==> src/rtl/shared_reg_pkg.sv <==
// Shared types and helpers for the shared-register owner and other counter owners.
package shared_reg_pkg;

  localparam int unsigned MAX_W = 32;

  typedef enum logic {
    IDLE = 1'b0,
    EXEC = 1'b1
  } state_t;

  localparam logic OP_WRITE = 1'b0;
  localparam logic OP_ADD   = 1'b1;

  // Overflow-checked add of the low w bits of a and b; returns {carry, sum}.
  function automatic logic [MAX_W:0] add_chk(input logic [MAX_W-1:0] a,
                                             input logic [MAX_W-1:0] b,
                                             input int unsigned      w,
                                             input logic             sat);
    logic [MAX_W-1:0] mask;
    logic [MAX_W:0]   full;
    logic             carry;
    logic [MAX_W-1:0] sum;
    mask  = (w >= MAX_W) ? '1 : ((MAX_W'(1) << w) - MAX_W'(1));
    full  = {1'b0, a & mask} + {1'b0, b & mask};
    // Operands are masked, so anything above bit w-1 is exactly the carry.
    carry = |(full >> w);
    sum   = (sat && carry) ? mask : (full[MAX_W-1:0] & mask);
    return {carry, sum};
  endfunction

endpackage

==> src/rtl/rr_pick.sv <==
// Combinational round-robin pick: first set req bit at or after ptr, wrapping.
module rr_pick #(
  parameter int unsigned NREQ  = 4,
  localparam int unsigned IDX_W = $clog2(NREQ)
) (
  input  logic [NREQ-1:0]  req,
  input  logic [IDX_W-1:0] ptr,
  output logic             found,
  output logic [IDX_W-1:0] idx
);

  int unsigned pos;

  always_comb begin
    found = 1'b0;
    idx   = '0;
    pos   = 0;
    for (int k = 0; k < NREQ; k++) begin
      pos = (32'(ptr) + 32'(k)) % NREQ;
      if (!found && req[IDX_W'(pos)]) begin
        found = 1'b1;
        idx   = IDX_W'(pos);
      end
    end
  end

endmodule

==> src/rtl/shared_reg_arbiter.sv <==
// Single owner of a shared register: round-robin grants of WRITE/ADD requests
// with carry detection, sticky overflow and optional saturation.
module shared_reg_arbiter
  import shared_reg_pkg::*;
#(
  parameter int unsigned      NREQ      = 4,
  parameter int unsigned      WIDTH     = 4,
  parameter logic [WIDTH-1:0] RESET_VAL = '0,
  parameter bit               SATURATE  = 1'b0
) (
  input  logic                  clk,
  input  logic                  rst,
  input  logic [NREQ-1:0]       req,
  input  logic [NREQ-1:0]       op,
  input  logic [NREQ*WIDTH-1:0] data,
  input  logic                  ovf_clr,
  output logic [NREQ-1:0]       gnt,
  output logic [WIDTH-1:0]      value,
  output logic                  ovf,
  output logic                  busy
);

  localparam int unsigned IDX_W = $clog2(NREQ);

  state_t             state_q, state_d;
  logic [IDX_W-1:0]   ptr_q, ptr_d;
  logic [IDX_W-1:0]   win_q, win_d;
  logic               op_q, op_d;
  logic [WIDTH-1:0]   data_q, data_d;
  logic [WIDTH-1:0]   value_q, value_d;
  logic               ovf_q, ovf_d;
  logic [NREQ-1:0]    gnt_q, gnt_d;
  logic               busy_q, busy_d;

  logic               pick_found;
  logic [IDX_W-1:0]   pick_idx;
  logic               carry;
  logic [MAX_W-1:0]   sum_wide;
  logic               unused_sum_hi;

  rr_pick #(.NREQ(NREQ)) u_pick (
    .req   (req),
    .ptr   (ptr_q),
    .found (pick_found),
    .idx   (pick_idx)
  );

  assign unused_sum_hi = |(sum_wide >> WIDTH);

  // Next-state, datapath and registered-output decode.
  always_comb begin
    state_d = state_q;
    ptr_d   = ptr_q;
    win_d   = win_q;
    op_d    = op_q;
    data_d  = data_q;
    value_d = value_q;
    ovf_d   = ovf_q;
    gnt_d   = '0;
    busy_d  = 1'b0;
    {carry, sum_wide} = add_chk(MAX_W'(value_q), MAX_W'(data_q), WIDTH, SATURATE);

    if (ovf_clr) ovf_d = 1'b0;

    case (state_q)
      IDLE: begin
        if (pick_found) begin
          win_d   = pick_idx;
          op_d    = op[pick_idx];
          data_d  = data[32'(pick_idx) * WIDTH +: WIDTH];
          gnt_d   = NREQ'(1) << pick_idx;
          busy_d  = 1'b1;
          state_d = EXEC;
        end
      end
      EXEC: begin
        if (op_q == OP_ADD) begin
          value_d = WIDTH'(sum_wide);
          // A carry overrides a same-cycle clear.
          if (carry) ovf_d = 1'b1;
        end else begin
          value_d = data_q;
        end
        ptr_d   = (32'(win_q) == NREQ - 1) ? '0 : win_q + IDX_W'(1);
        state_d = IDLE;
      end
      default: state_d = IDLE;
    endcase
  end

  always_ff @(posedge clk) begin
    if (rst) begin
      state_q <= IDLE;
      ptr_q   <= '0;
      win_q   <= '0;
      op_q    <= OP_WRITE;
      data_q  <= '0;
      value_q <= RESET_VAL;
      ovf_q   <= 1'b0;
      gnt_q   <= '0;
      busy_q  <= 1'b0;
    end else begin
      state_q <= state_d;
      ptr_q   <= ptr_d;
      win_q   <= win_d;
      op_q    <= op_d;
      data_q  <= data_d;
      value_q <= value_d;
      ovf_q   <= ovf_d;
      gnt_q   <= gnt_d;
      busy_q  <= busy_d;
    end
  end

  assign gnt   = gnt_q;
  assign value = value_q;
  assign ovf   = ovf_q;
  assign busy  = busy_q;

endmodule

==> config.mk <==
export PLATFORM = asap7
export DESIGN_NAME = shared_reg_arbiter
export DESIGN_NICKNAME = d
export VERILOG_FILES = /design/src/rtl/shared_reg_pkg.sv /design/src/rtl/rr_pick.sv /design/src/rtl/shared_reg_arbiter.sv
export SDC_FILE = /design/constraint.sdc
export NUM_CORES = 1
export LEC_CHECK = 0
export BUFFER_PORTS_ARGS = -buffer_cell BUFx4_ASAP7_75t_R
export CORE_ASPECT_RATIO = 0.9
export CORE_UTILIZATION = 39
export CORNER = TC
export CTS_CLUSTER_SIZE = 28
export DETAILED_ROUTE_END_ITERATION = 10
export GPL_TIMING_DRIVEN = 0
export HOLD_SLACK_MARGIN = 8.0
export PLACE_DENSITY = 0.72
export SLEW_MARGIN = 30
export SYNTH_ARGS = -nofsm -noshare
export SYNTH_HDL_FRONTEND = slang
export SYNTH_SLANG_ARGS = --single-unit
export TNS_END_PERCENT = 10
==> constraint.sdc <==
# times in ps, capacitances in fF
create_clock -name clk -period 270 [get_ports clk]
set_input_delay 13.5 -clock clk [delete_from_list [all_inputs] [get_ports clk]]
set_output_delay 13.5 -clock clk [all_outputs]
set_load 5 [all_outputs]
; ---- After elaboration in Yosys (flattened, before gate mapping)
; Index checks and enable logic that the tools add are counted.
; W data, S select, Z words.
[totals]
regBits = 20
latchBits = 0
ram_bits = 0
rom_bits = 0
inputBits = 27
output_inout_bits = 10
word_cells = 60
mem_count = 0
[classes]
n_addsub = 5
n_mul = 0
div = 0
order_cmp = 5
n_eq_ne = 1
n_shift = 2
mux = 26
bitwise_logic = 2
reduce_logical = 10
[ops]
columns = op, n
row1 = $reduce_or A29 Y1, 1
row2 = $shiftx A16 B5 Y4, 1
row3 = $lt A2 B3 Y1 const B, 5
row4 = $mux W1, 14
row5 = $bmux W1 S2, 5
row6 = $mux W2, 5
row7 = $add A4 B4 Y5, 1
row8 = $add A2 B1 Y2 const B, 2
row9 = $add A2 B2 Y2 const B, 2
row10 = $mux W4, 1
row11 = $shl A1 B2 Y4 const A, 1
row12 = $logic_and A1 B1 Y1, 3
row13 = $logic_not A1 Y1, 3
row14 = $reduce_or A3 Y1, 1
row15 = $eq A2 B2 Y1 const B, 1
row16 = $not A1 Y1, 2
row17 = $pmux W1 S2, 1
row18 = $reduce_and A2 Y1, 1
row19 = $reduce_or A2 Y1, 1

; ---- Logic depth before layout (Yosys ltp)
; Gate-level depths: netlist (run 1).
[depth]
word_depth = 14
depth_mapped = 8
mapped_depth_nobuf = 8

; ---- Modules after synthesis
; A second synthesis (run 1) with hierarchy kept.
[unflattened]
cells_unflattened = 143
area_unflattened_um2 = 16.694
[by_module_without_submodules]
columns = module, instances, cells_per_inst, area_per_inst_um2, seq_area_each_um2
row1 = shared_reg_arbiter, 1, 128, 15.309, 5.540
row2 = rr_pick, 1, 15, 1.385, 0.000

; ---- Worst setup path after synthesis (run 1)
; Ideal clock, no wire load.
[synth_timing]
path_kind = reg2reg
startpoint = reg value_q[1], in the netlist value[1]
endpoint = reg ovf_q, in the netlist ovf
setup_ps = 20.1
arrival_time_ps = 268.2
required_time_ps = 249.9
path_slack_ps = -18.2
path_stages_with_launch = 9
path_buffers = 0
period_less_slack_ps = 288.2
path_cell_list = DFFHQNx1 > INVx1 > FAx1 > FAx1 > INVx1 > MAJx2 > OR3x1 > OA21x2 > NOR2x1
[synth_between]
elab_chain_len = 5
[synth_rtl]
columns = element, line
row1 = start: declaration, shared_reg_arbiter.sv:30  ; logic [WIDTH-1:0] value_q, value_d;
row2 = start signal: assignment, shared_reg_arbiter.sv:108  ; value_q <= value_d;
row3 = $add A4 B4 Y5, shared_reg_pkg.sv:24  ; full = {1'b0, a & mask} + {1'b0, b & mask};
row4 = $reduce_or A29 Y1, shared_reg_pkg.sv:26  ; carry = |(full >> w);
row5 = $mux W1, shared_reg_arbiter.sv:80  ; if (carry) ovf_d = 1'b1;
row6 = $mux W1, shared_reg_arbiter.sv:77  ; if (op_q == OP_ADD) begin
row7 = $mux W1, shared_reg_arbiter.sv:65  ; case (state_q)
row8 = end signal: assignment, shared_reg_arbiter.sv:109  ; ovf_q <= ovf_d;
row9 = end: declaration, shared_reg_arbiter.sv:31  ; logic ovf_q, ovf_d;
; Every way passes these cells.
; A chain may end at the register's enable or synchronous reset.

; ---- Final worst setup path (run 1)
[layout_timing]
startpoint = reg value_q[0], in the netlist value[0]
endpoint = reg value_q[3], in the netlist value[3]
[layout_between]
elab_chain_len = 2
[layout_rtl]
columns = element, line
row1 = $add A4 B4 Y5, shared_reg_pkg.sv:24
row2 = $mux W4, shared_reg_arbiter.sv:77
; Every way passes these cells.

==> impl_metrics.csv, run 1 <==
group,metric,value,unit
flow_run,cap_violations,0,
timing,skew,5.45,ps
routing,via_per_inst,6.34,
grt,grt_max_degree,12,
min_path,hold_path.class,"input port to flip-flop",
pwr,switching_share,31.1,%
routing,wl_per_cell,1.61,um
cts,clock_latency,48,ps
setup_path,cp-end-kind,"flip-flop",
pwr,p_leak,20.0,nW
logic_synthesis,synthTopCellsByCount,"INVx1 (23), DFFHQNx1 (19), OA211x2 (12), AND2x2 (9), OA21x2 (8)",
pwr,combPwrFrac,37.3,%
min_path,worstHoldStart,"data[1]",
grt,grt_usage,6.37,%
setup_path,cpPeakStageDelay,69,ps
logic_synthesis,synth_xor_area_share,0.927,%
logic_synthesis,netlist.top_cell.by_area,"DFFHQNx1",
setup_path,cp_top_family,"flip-flops",
timing,fmax,3600,MHz
grt,first_global_vias,1398,
logic_synthesis,synth_flop_cell,"DFFHQNx1",
floorplanning,core.rowCount,23,
setup_path,worstReg2RegStart,"value[0]",
timing,setup_viol,1,
placement,io_buffers,34,
cts,cts_resized,0,
pwr,p_sw,79.0,uW
pwr,ir_drop,4.49,mV
logic_synthesis,synth_compound_area_share,37.0,%
setup_path,worstPathArrival,320,ps
cts,numCtsBuffers,3,
logic_synthesis,ys_warn_count,1,
setup_path,path_class,"flip-flop to flip-flop",
timing,worstMarginPinSlew,66.1,ps
pwr,p_per_area,11000,nW/um^2
logic_synthesis,synthSimpleGateAreaFrac,16.4,%
setup_path,critical-path-slowest-cell,"DFFHQNx1",
logic_synthesis,synth-adder-area-share,3.12,%
cts,cts_max_path_buffers,2,
routing,drc,0,
logic_synthesis,synthDistinctLibCells,29,
timing,setup_slack,-7.40,ps
logic_synthesis,synth_area,17.3,um^2
logic_synthesis,ys_ff_latch,19,
logic_synthesis,synth.area.top_cells,"DFFHQNx1 (32%), OA211x2 (8.1%), AO221x1 (5.9%)",
final_layout,area_growth_syn_to_layout,33.5,%
timing,report.final.slew_viol_count,0,
setup_path,critPathBufInv,1,
logic_synthesis,synth-seq-area-share,32.0,%
cts,htreeDepth,1,
setup_path,reg2reg_to,"value[3]",
setup_path,path_depth,9,
setup_path,r2r_slack,-7,ps
min_path,min_to,"data_q[1]",
logic_synthesis,synth_comb_area_leader,"compound AO/OA/AOI/OAI gates",
final_layout,fin_nets,211,
cts,root_buffer,"BUFx2",
logic_synthesis,yosys.area.top_type_share,32.0,%
routing,via_count,1440,
setup_path,startpoint_type,"flip-flop",
setup_path,rr_worst_depth,9,
placement,pre_cts_ws,-13.6,ps
timing,period_minus_slack,277,ps
routing,drtAntennaViolNets,0,
routing,drt-pass1-iter-count,4,
final_layout,num_antenna_cells,0,
cts,cts_tree,"built",
setup_path,crit_fanout,3,
logic_synthesis,syn_inst,136,
routing,drt-initial-drc-count,77,
pwr,p_seq_share,41.1,%
floorplanning,dieWidth,9.02,um
timing,hold_viol_final,0,
placement,dp_hpwl,293,um
placement,place.gp.congestion,0.483,
setup_path,required,313,ps
run_status,outcome,"finished, violations left",
final_layout,drive_gt1_share,51.9,%
pwr,p_int,175,uW
logic_synthesis,syn_avg_cell_area,0.127,um^2
timing,timing.slew.headroom,79.3,%
routing,wl,365,um
timing,period_share,103,%
min_path,whs_path_depth,3,
logic_synthesis,synth_fp_nets,165,
floorplanning,pin_count,37,
run_status,violations,"setup timing",
cts,cts.sinks,19,
timing,tns,-7.40,ps
pwr,clockPowerShare,21.7,%
logic_synthesis,yosysMostFrequentCell,"INVx1",
grt,grt_remaining_overflow,0,
floorplanning,dieHeight,8.32,um
timing,rsz0062_at_grt,"yes",
floorplanning,core,43.3,um^2
setup_path,cp_cell_sequence,"NOR2x1, FAx1, FAx1, BUFx3, NOR2x1, AO21x1, AO22x1, AO21x1, AND2x2",
floorplanning,die_area,75.0,um^2
cts,clk_pin_slew_worst_paths,39,ps
grt,grt_first_pass_wirelength,601,um
floorplanning,start_util,40.0,%
logic_synthesis,ys_async_sr_fraction,0,%
## sequential cells by signal (all words and copies together), names as in the netlist
| signal | cells |
|---|---|
| data_q | 4 |
| gnt | 4 |
| op_q | 1 |
| ovf | 1 |
| ptr_q | 2 |
| state_q | 1 |
| value | 4 |
| win_q | 2 |
## cells by family after synthesis
family	count (synthesis)
buf+inv	30
fa+ha+maj	3
xor+xnor	1
flops	19
simple gates	31
compound gates	52
## worst register-to-register path, stage delays in order, from the launching register on
cell and delay [ps]:
DFFHQNx1 69, NOR2x1 20, FAx1 32, FAx1 36, BUFx3 30, NOR2x1 10
AO21x1 17, AO22x1 21, AO21x1 18, AND2x2 19
## placed cells by master (no fill, tap or decap), drive strengths merged, types with 5 or more instances in the layout
master   n
AND2     9
AND3     8
AO21     7
AO221   13
AO32     5
BUF     52
DFFHQN  19
INV     23
NAND2    6
OA21     8
OA211   12
## power by group through the flow
stage          clock network (mW)  logic [mW]  registers, mW
2_1_floorplan                   0      0.0698          0.107
3_3_place_gp                    0      0.0903          0.108
3_5_place_dp                    0      0.0914          0.108
4_1_cts                    0.0547      0.0943          0.104
5_1_grt                    0.0575      0.0989          0.105
6_report                   0.0551      0.0946          0.104
## repair_timing
item / CTS / global route
endpoints found under the hold margin: 2 / 2
setup buffers: 2 / 0
setup endpoints to repair: 3 / 2
hold buffers: 3 / 2
pin swaps: 4 / 2
## metrics by stage
step	hold slack [ps]	util (%)	std cells	instance area (um^2)	power [mW]
2_1_floorplan	9.00	-	136	17.3	0.177
3_3_place_gp	34.3	51.1	216	22.1	0.198
3_5_place_dp	34.4	51.1	216	22.1	0.200
4_1_cts	8.46	53.0	225	22.9	0.253
5_1_grt	14.5	53.4	227	23.1	0.261
6_report	15.5	53.4	227	23.1	0.254
## final cells by class
| cell class | instances | area, um^2 |
|---|---|---|
| Buffer | 7 | 0.802 |
| Clock buffer | 4 | 0.423 |
| Fill cell | 220 | 20.2 |
| Inverter | 23 | 1.02 |
| Multi-Input combinational cell | 87 | 9.94 |
| Sequential cell | 19 | 5.54 |
| Tap cell | 46 | 1.34 |
| Timing Repair Buffer | 41 | 4.01 |
## worst max path at each step
stage,startpoint,to,slack (ps)
5_1_grt,value[0],value[3],-20
3_3_place_gp,value[0],ovf,-9
3_5_place_dp,value[0],ovf,-14
4_1_cts,value[0],value[3],-8
2_1_floorplan,value[1],value[3],0.02
6_report,value[0],value[3],-7
## per-layer routing
| metal | vias up | part of all wire (%) | GRT usage, % | wire length [um] |
|---|---|---|---|---|
| M1 | 582 | - | - | - |
| M2 | 738 | 34 | 13.3 | 124 |
| M3 | 98 | 49 | 12.4 | 179 |
| M4 | 22 | 11 | 3.11 | 40 |
| M5 | 0 | 5.8 | 2.41 | 21 |
| M6 | 0 | 0 | 0 | 0 |
| M7 | - | 0 | 0 | 0 |
(Power assumes the default switching activity.)
==> run 2: changes to the inputs <==
CTS_BUF_LIST = BUFx2_ASAP7_75t_R BUFx4_ASAP7_75t_R BUFx8_ASAP7_75t_R   (was default)
SYNTH_HIERARCHICAL = 1   (was default)
SYNTH_MINIMUM_KEEP_SIZE = 0   (was default)
==> impl_metrics.csv, run 2 <==
group,metric,value,unit
placement,place.gp.congestion,0.495,
timing,whs,10.6,ps
final_layout,fin_area,22.5,um^2
floorplanning,dieWidth,8.90,um
routing,drtAntennaViolNets,0,
flow_run,cap_violations,0,
grt,grt_max_degree,12,
routing,wl_per_cell,1.27,um
timing,period_minus_slack,287,ps
pwr,p_total,224,uW
logic_synthesis,ys_warn_count,33,
routing,drt-initial-drc-count,28,
timing,timing.slew.headroom,78.9,%
final_layout,fin_util,55.3,%
setup_path,startpoint_type,"flip-flop",
cts,cts_tree,"built",
pwr,ir_drop,3.25,mV
min_path,min_to,"data_q[1]",
timing,tns,-66.7,ps
logic_synthesis,synth_area,16.7,um^2
final_layout,final_cell_mix,"BUFx4 (36), INVx1 (30), DFFHQNx1 (19)",
logic_synthesis,synthDistinctLibCells,27,
grt,grt_remaining_overflow,0,
final_layout,fillers,238,
setup_path,worstPathArrival,319,ps
final_layout,stdcell_count,234,
final_layout,mostFrequentLayoutCell,"BUFx4",
cts,root_buffer,"BUFx2",
run_status,violations,"setup timing",
logic_synthesis,synthTopCellsByCount,"INVx1 (31), DFFHQNx1 (19), OA211x2 (14), NAND2x1 (13)",
logic_synthesis,synth.area.top_cells,"DFFHQNx1 (33%), OA211x2 (9.8%), INVx1 (8.1%)",
placement,postPlaceCellArea,21.7,um^2
logic_synthesis,ys_async_sr_fraction,0,%
timing,skew,2.68,ps
cts,htreeDepth,1,
logic_synthesis,yosysMostFrequentCell,"INVx1",
floorplanning,core,40.7,um^2
cts,cts.sinks,19,
timing,report.final.slew_viol_count,0,
floorplanning,start_util,41.0,%
placement,pre_cts_ws,-26.5,ps
run_status,outcome,"finished, violations left",
routing,drt-m2-wl,115,um
floorplanning,dieHeight,8.21,um
timing,setup_viol,7,
timing,rsz0062_at_grt,"yes",
timing,worstMarginPinSlew,67.4,ps
placement,dp_hpwl,253,um
grt,first_global_vias,1266,
routing,wl,297,um
min_path,worstHoldStart,"data[9]",
final_layout,fin_nets,220,
routing,wl_m3,135,um
placement,dp.cells,223,
logic_synthesis,netlist.top_cell.by_area,"DFFHQNx1",
floorplanning,pin_count,37,
setup_path,cp-end-kind,"flip-flop",
pwr,p_leak,20.1,nW
setup_path,worstReg2RegStart,"ptr_q[1]",
timing,hold_viol_final,0,
cts,clock_latency,45,ps
logic_synthesis,syn_avg_cell_area,0.117,um^2
logic_synthesis,yosys.area.top_type_share,33.2,%
routing,via_per_inst,5.48,
min_path,hold_path.class,"input port to flip-flop",
placement,io_buffers,36,
floorplanning,core.rowCount,22,
routing,drt-pass1-iter-count,2,
routing,via_count,1283,
routing,drc,0,
logic_synthesis,synth_fp_nets,172,
floorplanning,die_area,73.0,um^2
timing,fmax,3490,MHz
grt,grt_usage,5.44,%
setup_path,rr_worst_depth,9,
logic_synthesis,synth_flop_cell,"DFFHQNx1",
grt,grt_first_pass_wirelength,514,um
cts,clk_pin_slew_worst_paths,34,ps
setup_path,crit_fanout,6,
final_layout,regArea,5.54,um^2
setup_path,reg2reg_to,"data_q[2]",
timing,setup_slack,-16.8,ps
logic_synthesis,ys_ff_latch,19,
setup_path,required,302,ps
cts,cts_max_path_buffers,2,
final_layout,area_growth_syn_to_layout,34.8,%
setup_path,path_class,"flip-flop to flip-flop",
final_layout,num_antenna_cells,0,
logic_synthesis,syn_inst,143,
logic_synthesis,synth-seq-area-share,33.2,%
pwr,p_per_area,9930,nW/um^2
routing,m4_wirelength,35,um
final_layout,drive_gt1_share,44.2,%
timing,period_share,106,%
cts,numCtsBuffers,3,
min_path,whs_path_depth,4,
setup_path,r2r_slack,-17,ps
final_layout,multiInputGateArea,8.72,um^2
[run 2: cell count changes after synthesis, sizes merged, moves of 5 or more]
cell,delta
AO221,-12
INV,+11
OR3,+8
NAND2,+7
AND2,-5
AND3,-5
OA21,-5
OAI21,+5
[run 2: cells by family after synthesis]
group	after synthesis	synth area share, %
AND/OR/NAND/NOR	34	17.9
AO/OA/AOI/OAI	44	30.1
adder cells (fa/ha/maj)	3	3.23
flip-flops	19	33.2
XOR/XNOR	1	0.961
buffers and inverters	42	14.6
[run 2: worst max-delay path by stage]
stage             start         to  slack, ps  cells after the start
6_report       ptr_q[1]  data_q[2]        -17                      9
5_1_grt        ptr_q[1]  data_q[3]        -27                     10
4_1_cts        ptr_q[1]  data_q[3]        -17                      9
3_5_place_dp   ptr_q[1]  data_q[3]        -27                     10
3_3_place_gp   ptr_q[1]  data_q[3]        -25                     10
2_1_floorplan  ptr_q[1]  data_q[3]        -13                     10
[run 2: cell type report]
type,instances,share of cell area [%]
multi-input combinational,82,38.7
sequential,19,24.6
timing repair buffer,43,18.8
inverter,34,7.19
tap,44,5.70
buffer,8,3.76
clock buffer,3,0.972
clock inverter,1,0.259
[run 2: critical path, cell delays in order (launching register included)]
cell,delay [ps]
DFFHQNx1,60
INVx1,14
BUFx6f,21
OR3x1,28
OA211x2,37
AOI21x1,19
INVx2,13
OA211x2,38
OR3x1,34
OAI21x1,10
[run 2: timing repair]
item,in CTS,in global routing
setup buffers,3,0
hold buffers,4,0
pin swaps,2,1
endpoints found under the setup margin,7,7
gates cloned,0,0
hold endpoints to repair,4,0
gates resized for setup,1,0
[run 2: per-layer routing]
| layer | up-vias | share of wire, % | track usage, % |
|---|---|---|---|
| M4 | 14 | 12 | 3.25 |
| M7 | - | 0 | 0 |
| M3 | 64 | 45 | 10.6 |
| M2 | 647 | 39 | 10.8 |
| M6 | 0 | 0 | 0 |
| M5 | 0 | 3.0 | 2.08 |
| M1 | 558 | - | - |
[run 2: report_power, final]
part / leakage [nW] / switching, mW / internal, mW
clock network: 0.256 / 0.0258 / 0.0125
logic: 15.6 / 0.0403 / 0.0447
registers: 4.26 / 0.00679 / 0.0936
==> run 3: changes to the inputs <==
RECOVER_POWER = 50   (was default)
==> impl_metrics.csv, run 3 (synthesized netlist as in run 2, its figures left out) <==
group,metric,value,unit
pwr,p_int,150,uW
final_layout,final_cell_mix,"BUFx4 (36), INVx1 (31), DFFHQNx1 (19)",
pwr,p_seq_share,45.0,%
timing,report.final.slew_viol_count,0,
timing,whs,10.6,ps
run_status,violations,"setup timing",
routing,via_count,1281,
setup_path,worstPathArrival,319,ps
routing,drtAntennaViolNets,0,
routing,wl,298,um
pwr,combPwrFrac,37.7,%
setup_path,rr_worst_depth,9,
timing,setup_slack,-17.0,ps
floorplanning,start_util,41.0,%
setup_path,path_class,"flip-flop to flip-flop",
floorplanning,pin_count,37,
routing,m4_wirelength,35,um
floorplanning,dieWidth,8.90,um
timing,timing.slew.headroom,78.9,%
timing,setup_viol,7,
routing,wl_m3,137,um
floorplanning,dieHeight,8.21,um
floorplanning,core,40.7,um^2
grt,first_global_vias,1266,
routing,via_per_inst,5.47,
min_path,hold_path.class,"input port to flip-flop",
pwr,p_sw,72.6,uW
timing,worstMarginPinSlew,67.4,ps
floorplanning,die_area,73.0,um^2
setup_path,cp-end-kind,"flip-flop",
placement,place.gp.congestion,0.495,
grt,grt_usage,5.44,%
cts,htreeDepth,1,
placement,dp_hpwl,253,um
floorplanning,core.rowCount,22,
setup_path,setup.worst_path.end,"data_q[2]",
final_layout,fin_nets,220,
placement,pre_cts_ws,-26.5,ps
final_layout,area_growth_syn_to_layout,34.1,%
final_layout,num_antenna_cells,0,
final_layout,mostFrequentLayoutCell,"BUFx4",
setup_path,crit_fanout,6,
pwr,clockPowerShare,17.2,%
grt,grt_first_pass_wirelength,514,um
pwr,switching_share,32.6,%
setup_path,reg2reg_to,"data_q[2]",
grt,grt_max_degree,12,
routing,drt-pass1-iter-count,2,
final_layout,drive_gt1_share,43.7,%
setup_path,worstReg2RegStart,"ptr_q[1]",
placement,io_buffers,36,
routing,wl_per_cell,1.27,um
routing,drt-initial-drc-count,28,
timing,fmax,3480,MHz
setup_path,startpoint,"ptr_q[1]",
cts,root_buffer,"BUFx2",
cts,cts_max_path_buffers,2,
timing,skew,2.86,ps
timing,rsz0062_at_grt,"yes",
cts,clk_pin_slew_worst_paths,34,ps
timing,period_minus_slack,287,ps
routing,dr.max_layer_used,"M5",
pwr,p_leak,19.9,nW
cts,cts_tree,"built",
cts,cts.sinks,19,
timing,period_share,106,%
routing,drc,0,
cts,numCtsBuffers,3,
pwr,ir_drop,3.25,mV
setup_path,required,302,ps
setup_path,startpoint_type,"flip-flop",
routing,drt-m2-wl,115,um
flow_run,cap_violations,0,
timing,hold_viol_final,0,
run_status,outcome,"finished, violations left",
cts,clock_latency,46,ps
grt,grt_remaining_overflow,0,
pwr,p_per_area,9950,nW/um^2
setup_path,r2r_slack,-17,ps
[run 3: stage by stage]
| stage | total power, mW | instance area (um^2) | setup TNS (ps) | util (%) | cells |
|---|---|---|---|---|---|
| 3_3_place_gp | 0.185 | 21.7 | -93.6 | 53.2 | 223 |
| 2_1_floorplan | 0.165 | 16.7 | -38.3 | - | 143 |
| 4_1_cts | 0.225 | 22.5 | -69.3 | 55.3 | 234 |
| 5_1_grt | 0.230 | 22.4 | -137 | 54.9 | 234 |
| 6_report | 0.223 | 22.4 | -68.5 | 54.9 | 234 |
| 3_5_place_dp | 0.186 | 21.7 | -119 | 53.2 | 223 |
[run 3: power groups by stage]
stage / clock, mW / sequential (mW) / combinational (mW)
after global placement: 0 / 0.104 / 0.0809
final: 0.0384 / 0.100 / 0.0840
after CTS: 0.0387 / 0.100 / 0.0855
after detailed placement: 0 / 0.104 / 0.0818
after global routing: 0.0409 / 0.101 / 0.0882
after floorplan: 0 / 0.103 / 0.0613
[run 3: timing repair]
| item | in CTS | in global routing |
|---|---|---|
| pin swaps | 2 | 1 |
| gates cloned | 0 | 0 |
| setup buffers | 3 | 0 |
| endpoints found under the setup margin | 7 | 7 |
| hold endpoints to repair | 4 | 0 |
| hold buffers | 4 | 0 |
| resized for setup | 1 | 0 |
[run 3: critical path, stage by stage (launching register included)]
cell and delay, ps:
DFFHQNx1 60, INVx1 13, BUFx6f 21, OR3x1 28, OA211x2 37, AOI21x1 19
INVx2 13, OA211x2 38, OR3x1 34, OAI21x1 10
[run 3: layer usage]
| metal | track usage, % | vias to the layer above |
|---|---|---|
| M3 | 10.6 | 66 |
| M6 | 0 | 0 |
| M2 | 10.8 | 643 |
| M4 | 3.25 | 14 |
| M5 | 2.08 | 0 |
| M7 | 0 | - |
| M1 | - | 558 |
[run 3: worst min-delay path by stage]
stage               startpoint         to  depth (start not counted)
finish                 data[9]  data_q[1]                          4
global route           data[9]  data_q[1]                          4
CTS                    data[9]  data_q[1]                          4
detailed placement         rst   value[3]                          2
global placement           rst   value[3]                          2
floorplan                  rst   value[3]                          1
[run 3: layout make-up]
type / count / area, um^2
Clock buffer: 3 / 0.219
Timing Repair Buffer: 43 / 4.23
Fill cell: 239 / 18.4
Sequential cell: 19 / 5.54
Clock inverter: 1 / 0.0583
Tap cell: 44 / 1.28
Buffer: 8 / 0.773
Inverter: 34 / 1.56
Multi-Input combinational cell: 82 / 8.72
